**config.mk**
```make
export PLATFORM = ihp-sg13g2
export DESIGN_NAME = iiitb_usr_rx
export DESIGN_NICKNAME = d
export VERILOG_FILES = /design/src/rtl/iiitb_usr_rx.sv
export SDC_FILE = /design/constraint.sdc
export NUM_CORES = 1
export LEC_CHECK = 0
export BUFFER_PORTS_ARGS = -buffer_cell sg13g2_buf_4
export CORE_MARGIN = 22
export CORE_UTILIZATION = 38
export CTS_CLUSTER_DIAMETER = 100
export DETAILED_ROUTE_END_ITERATION = 8
export PLACE_DENSITY_LB_ADDON = 0.08
export SLEW_MARGIN = 20
export SYNTH_ARGS = -nofsm -noshare
export SYNTH_HDL_FRONTEND = slang
export SYNTH_SLANG_ARGS = --single-unit
```
**constraint.sdc**
```tcl
create_clock -name clk -period 0.8 [get_ports clk]
set_input_delay 0.08 -clock clk [delete_from_list [all_inputs] [get_ports clk]]
set_output_delay 0.08 -clock clk [all_outputs]
set_load 0.02 [all_outputs]
```
**src/rtl/iiitb_usr_rx.sv**
```systemverilog
`default_nettype none
// ============================================================================
// Module      : iiitb_usr_rx
// Description : Receive end of the universal-shift-register serial link.
//               Deserialises one WIDTH-bit frame at a time, arriving either
//               LSB first (dir=1, right shift) or MSB first (dir=0, left
//               shift). The frame is rebuilt in a shift register and handed
//               to the consumer through a valid/ready output register. A
//               completed word that cannot be handed over because the
//               previous word is still unconsumed is dropped, and the sticky
//               overrun flag is set.
// Optional    : IIITB_USR_RX_PARITY_EN - when defined, each frame carries one
//               extra even-parity bit after the data bits and par_err reports
//               a parity mismatch on the current dout. When undefined,
//               par_err is tied to 0. The port list is the same in both builds.
// Ports       : clk        - clock, rising edge
//               reset      - asynchronous reset, active low
//               clr        - synchronous flush, active high
//               dir        - frame direction, sampled with the first bit
//               sin        - serial data bit
//               sin_valid  - sin is sampled on this edge when high
//               dout       - received word
//               dout_valid - dout holds an unconsumed word
//               dout_ready - consumer accepts dout
//               busy       - frame in progress
//               overrun    - sticky: a completed word was dropped
//               par_err    - parity mismatch on the current dout
// Revision    : 1.0 - initial release
// ============================================================================
module iiitb_usr_rx #(
    parameter int WIDTH = 4
) (
    input  logic             clk,
    input  logic             reset,
    input  logic             clr,
    input  logic             dir,
    input  logic             sin,
    input  logic             sin_valid,
    output logic [WIDTH-1:0] dout,
    output logic             dout_valid,
    input  logic             dout_ready,
    output logic             busy,
    output logic             overrun,
    output logic             par_err
);

    localparam int                c_cnt_w = $clog2(WIDTH + 1);
    localparam logic [c_cnt_w-1:0] c_last = c_cnt_w'(WIDTH);

    typedef enum logic [1:0] {
        ST_IDLE  = 2'd0,
        ST_SHIFT = 2'd1,
        ST_LOAD  = 2'd2
`ifdef IIITB_USR_RX_PARITY_EN
        ,
        ST_PAR   = 2'd3
`endif
    } t_state;

    t_state             r_state;
    logic [c_cnt_w-1:0] r_cnt;
    logic [WIDTH-1:0]   r_sr;
    logic               r_dir_q;
    logic [WIDTH-1:0]   r_dout;
    logic               r_dout_valid;
    logic               r_overrun;
    logic [c_cnt_w-1:0] w_cnt_inc;
`ifdef IIITB_USR_RX_PARITY_EN
    logic               r_par_bit;
    logic               r_par_err;
`endif

    // Right shift pushes the new bit in at the MSB, left shift at the LSB, so
    // a word arrives in its transmitted bit order in either direction.
    function automatic logic [WIDTH-1:0] f_shift(input logic [WIDTH-1:0] sr,
                                                 input logic             d,
                                                 input logic             b);
        return d ? {b, sr[WIDTH-1:1]} : {sr[WIDTH-2:0], b};
    endfunction

    assign w_cnt_inc = r_cnt + 1'b1;

    always_ff @(posedge clk or negedge reset) begin
        if (!reset) begin
            r_state      <= ST_IDLE;
            r_cnt        <= '0;
            r_sr         <= '0;
            r_dir_q      <= 1'b0;
            r_dout       <= '0;
            r_dout_valid <= 1'b0;
            r_overrun    <= 1'b0;
`ifdef IIITB_USR_RX_PARITY_EN
            r_par_bit    <= 1'b0;
            r_par_err    <= 1'b0;
`endif
        end else if (clr) begin
            r_state      <= ST_IDLE;
            r_cnt        <= '0;
            r_sr         <= '0;
            r_dir_q      <= 1'b0;
            r_dout       <= '0;
            r_dout_valid <= 1'b0;
            r_overrun    <= 1'b0;
`ifdef IIITB_USR_RX_PARITY_EN
            r_par_bit    <= 1'b0;
            r_par_err    <= 1'b0;
`endif
        end else begin
            // Consumer handshake; a reload in ST_LOAD below overrides this so
            // valid stays high when a new word lands on the same edge.
            if (r_dout_valid && dout_ready) begin
                r_dout_valid <= 1'b0;
`ifdef IIITB_USR_RX_PARITY_EN
                r_par_err    <= 1'b0;
`endif
            end

            case (r_state)
                ST_IDLE: begin
                    if (sin_valid) begin
                        // First bit uses the live dir; later bits use dir_q.
                        r_dir_q <= dir;
                        r_sr    <= f_shift(r_sr, dir, sin);
                        r_cnt   <= c_cnt_w'(1);
                        r_state <= ST_SHIFT;
                    end
                end

                ST_SHIFT: begin
                    if (sin_valid) begin
                        r_sr  <= f_shift(r_sr, r_dir_q, sin);
                        r_cnt <= w_cnt_inc;
                        if (w_cnt_inc == c_last) begin
`ifdef IIITB_USR_RX_PARITY_EN
                            r_state <= ST_PAR;
`else
                            r_state <= ST_LOAD;
`endif
                        end
                    end
                end

`ifdef IIITB_USR_RX_PARITY_EN
                ST_PAR: begin
                    if (sin_valid) begin
                        r_par_bit <= sin;
                        r_state   <= ST_LOAD;
                    end
                end
`endif

                ST_LOAD: begin
                    if (!r_dout_valid || dout_ready) begin
                        r_dout       <= r_sr;
                        r_dout_valid <= 1'b1;
`ifdef IIITB_USR_RX_PARITY_EN
                        // Even parity: the bit should equal the XOR of the data.
                        r_par_err    <= (r_par_bit != ^r_sr);
`endif
                    end else begin
                        r_overrun <= 1'b1;
                    end
                    r_cnt   <= '0;
                    r_state <= ST_IDLE;
                end

                default: begin
                    r_state <= ST_IDLE;
                end
            endcase
        end
    end

    assign dout       = r_dout;
    assign dout_valid = r_dout_valid;
    assign overrun    = r_overrun;
    assign busy       = (r_state != ST_IDLE);
`ifdef IIITB_USR_RX_PARITY_EN
    assign par_err    = r_par_err;
`else
    assign par_err    = 1'b0;
`endif

endmodule
`default_nettype wire

```
### Yosys cells after proc, flatten, opt, wreduce, memory -nomap -nowiden

Cells that the tools add are included.

| storage, ports and cells | value |
|---|---|
| input bits | 7 |
| output and inout port bits | 8 |
| word-level logic and storage cells | 60 |
| register bits | 16 |

| cells by class | value |
|---|---|
| reductions and logical operators | 17 |
| $add $sub $neg | 1 |
| mux-type cells | 28 |
| equal/unequal tests | 7 |

Operators with widths:

| cell | count |
|---|---|
| $mux W4 | 8 |
| $mux W1 | 10 |
| $reduce_bool A2 Y1 | 5 |
| $mux W3 | 3 |
| $ne A3 B3 Y1 const B | 3 |
| $pmux W3 S3 | 1 |
| $reduce_and A3 Y1 | 3 |
| $mux W2 | 4 |
| $pmux W4 S2 | 1 |
| $reduce_and A2 Y1 | 3 |
| $pmux W2 S2 | 1 |
| $reduce_bool A4 Y1 | 1 |
| $add A3 B1 Y3 const B | 1 |
| $eq A3 B3 Y1 const B | 1 |
| $reduce_bool A3 Y1 | 1 |
| $eq A2 B1 Y1 const B | 1 |
| $eq A2 B2 Y1 const B | 1 |
| $logic_not A2 Y1 | 1 |
| $ne A2 B2 Y1 const B | 1 |
| $logic_and A1 B1 Y1 | 1 |
| $logic_not A1 Y1 | 1 |
| $logic_or A1 B1 Y1 | 1 |

### Logic depth before layout (Yosys ltp)

| logic depth | value |
|---|---|
| depth in word-level cells | 6 |
| depth in mapped cells | 5 |

### Worst setup path before layout

No wires, ideal clock.

| timing | value |
|---|---|
| path kind | register -> register |
| start point | register r_state[1] |
| end point | register r_sr[0] |
| arrival | 705 ps |
| library setup time | 119 ps |
| path buffers | 0 |
| stages on the path, launching flop included | 5 |
| slack | -24 ps |
| cell sequence | dfrbpq_1 nand2b_2 mux2_2 mux2_1 nor2_2 |

| on the way | value |
|---|---|
| cells in the longest elaborated chain, start to end | 3 |
| elaborated cells on any way between the ends | 8 |
| those cells by class | eq/ne: 3; mux: 2; reduce/logical: 3 |

RTL lines:

| item | line | source |
|---|---|---|
| start, declared | 60 | `t_state r_state;` |
| start signal, assigned | 85 | `r_state <= ST_IDLE;` |
| start signal, assigned | 97 | `r_state <= ST_IDLE;` |
| start signal, assigned | 125 | `r_state <= ST_SHIFT;` |
| $eq A2 B1 Y1 / $logic_not A2 Y1 (equally long branches) | 118 | `case (r_state)` |
| $ne A3 B3 Y1 (no source line), or another cell as far along | -- |  |
| $reduce_and A3 Y1 (no source line) / $mux W4 (equally long branches) | -- |  |
| end signal, assigned | 123 | `r_sr <= f_shift(r_sr, dir, sin);` |
| end signal, assigned | 131 | `r_sr <= f_shift(r_sr, r_dir_q, sin);` |
| end, declared | 62 | `logic [WIDTH-1:0] r_sr;` |

Several ways; a longest one is shown, not always the timed one.
A chain may end at the register's enable or synchronous reset.

### Worst setup path after layout

Ends and elaborated chain as after synthesis.

==> Implementation_results.wiki <==
{| class="wikitable"
! Metric !! Value
|-
| Outcome || finished, violations left
|-
| Violations in the final reports || negative setup slack
|-
| Largest area contributor in the synthesized netlist || sg13g2_dfrbpq_1
|-
| Share of the cycle needed by the critical path after routing || 1.030
|-
| Worst setup margin || -0.02386 ns
|-
| Setup_tns || -0.05300 ns
|-
| Register share of total power || 0.684
|-
| Overall die height || 106.7 um
|-
| Proportion of power drawn by combinational gates || 0.106
|-
| I/O pin count || 15
|-
| Number of detailed-route iterations in the first pass || 4
|-
| DPL Wire Length || 1879 um
|-
| Final count of hold timing violations || 0
|-
| Detailed-route wire length per cell || 21.14 um
|-
| Global-route Metal2 utilization || 0.08961
|-
| Critical path arrival || 0.90 ns
|-
| Hold Worst Slack || 0.03917 ns
|-
| Power Dens Cells || 903.1 mW/mm^2
|-
| Sequential cell area in the final layout || 787.5 um^2
|-
| Class of the most critical setup path || reg2reg
|-
| Leak || 127.5 nW
|-
| Worst hold path type || in2reg
|-
| Clk sinks || 16
|-
| Final weighted congestion in routability-driven placement || 0.4692
|-
| Count of inserted tapcells || 0
|-
| Maximum resistive drop on vdd || 0.006134 V
|-
| Clock latency reported for the late side of the worst-skew pair || 0.19 ns
|-
| Clock-pin slew reported for the worst setup and hold paths after clock tree synthesis || 0.06 ns
|-
| Wire length of the first global-routing pass || 4104 um
|-
| Total via count in the routed design || 656
|-
| Overflow left after global routing || 0
|-
| Commonest non-fill, non-tap cells in the layout || 14 x sg13g2_dfrbpq_1, 13 x sg13g2_o21ai_1, 13 x sg13g2_buf_4, 10 x sg13g2_nand2_1, 8 x sg13g2_buf_1
|-
| Worst setup EP type || flop
|-
| Cell-internal power || 1.382 mW
|-
| Initial Util || 0.3952
|-
| Global routing usage on Metal3 || 0.05801
|-
| Number of max-fanout violations in the final report || 0
|-
| Die outline area || 0.01137 mm^2
|-
| Drt via density || 5.513
|-
| Final clock skew || 0.006510 ns
|-
| Register-to-register path setup slack || -0.02 ns
|-
| Number of storage elements in the synthesis netlist || 16
|-
| Commonest non-fill, non-tap cell in the layout || sg13g2_dfrbpq_1
|-
| Fraction of layout cells with a size suffix above 1 || 0.3193
|-
| Count of yosys warnings during synthesis || 1
|-
| Synthesis-to-finish area growth || 24.33%
|-
| Clock tree from TritonCTS || built
|-
| Required time at the endpoint of the critical path || 0.87 ns
|-
| Clock tree buffer depth || 2
|-
| Number of buffers inserted for hold repair after clock tree synthesis || 0
|-
| Net count, final || 125
|-
| Via count of the first global-routing pass || 708
|-
| Largest cells by area after synthesis || sg13g2_dfrbpq_1 53%, sg13g2_o21ai_1 7.9%, sg13g2_nand2_1 5.8%
|-
| CTS root buffer || sg13g2_buf_2
|-
| Post-Syn Area per Cell || 16.39 um^2
|-
| Post-route core utilization || 0.4913
|-
| Core footprint || 0.003774 mm^2
|-
| Count of max-cap constraint violations || 0
|-
| Design Power || 1.675 mW
|-
| Maximum number of pins on one net before global-route repair || 9
|-
| Power dissipated by switching net loads || 0.2928 mW
|-
| Unrepaired setup endpoints after global routing || true
|-
| Die Span X || 106.7 um
|-
| Setup violation total in the final timing report || 4
|-
| Clock Power Share || 0.210
|-
| DRC violation count after routing || 0
|-
| Maximum clock frequency || 1.214 GHz
|-
| Most used routing layer in global routing || Metal2
|-
| Number of I/O port buffers || 13
|-
| Worst-Margin Slew || 0.1829 ns
|-
| Initial antenna violation count || 0
|-
| Mapped Cells || 91
|-
| GRT Resource Usage Total || 0.03585
|-
| H-tree level count || 2
|-
| Area of combinational cells with multiple inputs || 640.5 um^2
|-
| Post-layout min period || 0.8239 ns
|-
| Max-slew headroom at the worst pin || 0.9271
|-
| Synthesized area || 0.001491 mm^2
|-
| Max-slew violation count || 0
|-
| Total inserted antenna cells || 0
|-
| Final wirelength || 2516 um
|-
| Critical path startpoint category || flop
|-
| Number of fillers in the final layout || 240
|-
| Number of distinct library cells after synthesis || 24
|-
| Number of core rows || 16
|-
| Fraction of power spent switching nets || 0.1748
|-
| Critical path fanouts, max || 4
|-
| Sequential area share after synthesis || 0.5255
|-
| Post-detailed-route count of antenna-violating nets || 0
|-
| DR iter-0 viols || 19
|-
| Metal4 layer usage reported by global route || 0
|-
| Clock buffer count from CTS || 5
|-
| Area fraction of the dominant cell type after synthesis || 0.5255
|-
| Synthesized Nets || 98
|}
-- critical path: stages, from the launching register on --
cell and delay (ns):
sg13g2_dfrbpq_2 0.21, sg13g2_nand2b_2 0.11, sg13g2_mux2_2 0.18, sg13g2_mux2_1 0.19
sg13g2_nor2_2 0.04
-- layout make-up --
| cell class | count | share of cell area |
|---|---|---|
| Clock buffer | 8 | 0.03620 |
| Inverter | 7 | 0.02055 |
| Multi-Input combinational cell | 64 | 0.3454 |
| Sequential cell | 16 | 0.4247 |
| Tie cell | 1 | 0.003914 |
| Timing Repair Buffer | 23 | 0.1693 |
-- cells in the mapped netlist --
| master | n |
|---|---|
| sg13g2_mux2_2 | 1 |
| sg13g2_inv_1 | 7 |
| sg13g2_mux2_1 | 4 |
| sg13g2_buf_1 | 1 |
| sg13g2_nor2_1 | 7 |
| sg13g2_nand2_1 | 12 |
| sg13g2_dfrbpq_1 | 16 |
| sg13g2_nor2_2 | 4 |
| sg13g2_a21oi_1 | 6 |
| sg13g2_buf_8 | 1 |
| sg13g2_nand2b_1 | 3 |
| sg13g2_or2_2 | 1 |
| sg13g2_or3_2 | 1 |
| sg13g2_nand3_1 | 2 |
| sg13g2_nor3_1 | 3 |
| sg13g2_buf_2 | 1 |
| sg13g2_nand2b_2 | 1 |
| sg13g2_o21ai_1 | 13 |
| sg13g2_nand4_1 | 1 |
| sg13g2_nor2b_1 | 2 |
| sg13g2_nor4_1 | 1 |
| sg13g2_tielo | 1 |
| sg13g2_a21oi_2 | 1 |
| sg13g2_and2_1 | 1 |
-- stage by stage --
step	std cells	worst slack, ns	instance area (um^2)
after global routing	119	-0.05633	1854
after CTS	117	-0.01487	1798
after global placement	109	-0.004849	1715
final	119	-0.02386	1854
after detailed placement	109	-0.01896	1715
after floorplan	91	0.003497	1493
-- power by group through the flow --
stage	clock network [mW]	registers (mW)	logic, mW
after floorplan	0	1.16	0.0961
after global placement	0	1.16	0.165
after detailed placement	0	1.16	0.166
after CTS	0.368	1.14	0.172
after global routing	0.407	1.15	0.195
final	0.352	1.14	0.178
-- state kept, by name, indices dropped and copies added, names as in the netlist --
signal	count
r_cnt	3
r_dir_q	1
r_sr	4
dout_valid	1
dout	4
r_state	2
overrun	1
-- timing repair --
item,in CTS,in global routing
endpoints found under the setup margin,9,11
setup buffers,0,2
pin swaps,6,3
gates resized for setup,2,6
-- routing by layer --
| layer | vias to the layer above | routed length [um] |
|---|---|---|
| Metal4 | 0 | 11 |
| Metal3 | 4 | 1175 |
| Metal5 | - | 0 |
| Metal1 | 370 | - |
| Metal2 | 282 | 1329 |
-- kinds of logic (layout without fill, tap and decap cells) --
| family | count (synthesis) | after routing | synth area share |
|---|---|---|---|
| and+or+nand+nor | 39 | 39 | 0.2299 |
| AOI/OAI and AO/OA | 20 | 20 | 0.1253 |
| DFF | 16 | 16 | 0.5255 |
| buffers and inverters | 10 | 38 | 0.05231 |
| muxes | 5 | 5 | 0.06204 |
| other | 1 | 1 | 0.004866 |
-- worst paths after layout --
kind                                        start                endpoint  depth (start not counted)
max reg2reg                r_state[1]$_DFFE_PN0P_     r_sr[0]$_DFFE_PN0P_                          4
max in group asynchronous                   reset  r_state[0]$_DFFE_PN0P_                          2
max                        r_state[1]$_DFFE_PN0P_     r_sr[0]$_DFFE_PN0P_                          4
min in group asynchronous                   reset     r_sr[3]$_DFFE_PN0P_                          1
min                                           clr    r_cnt[1]$_DFFE_PN0P_                          2
min reg2reg                   dout[0]$_DFFE_PN0P_     dout[0]$_DFFE_PN0P_                          2
(Power assumes the default switching activity.)
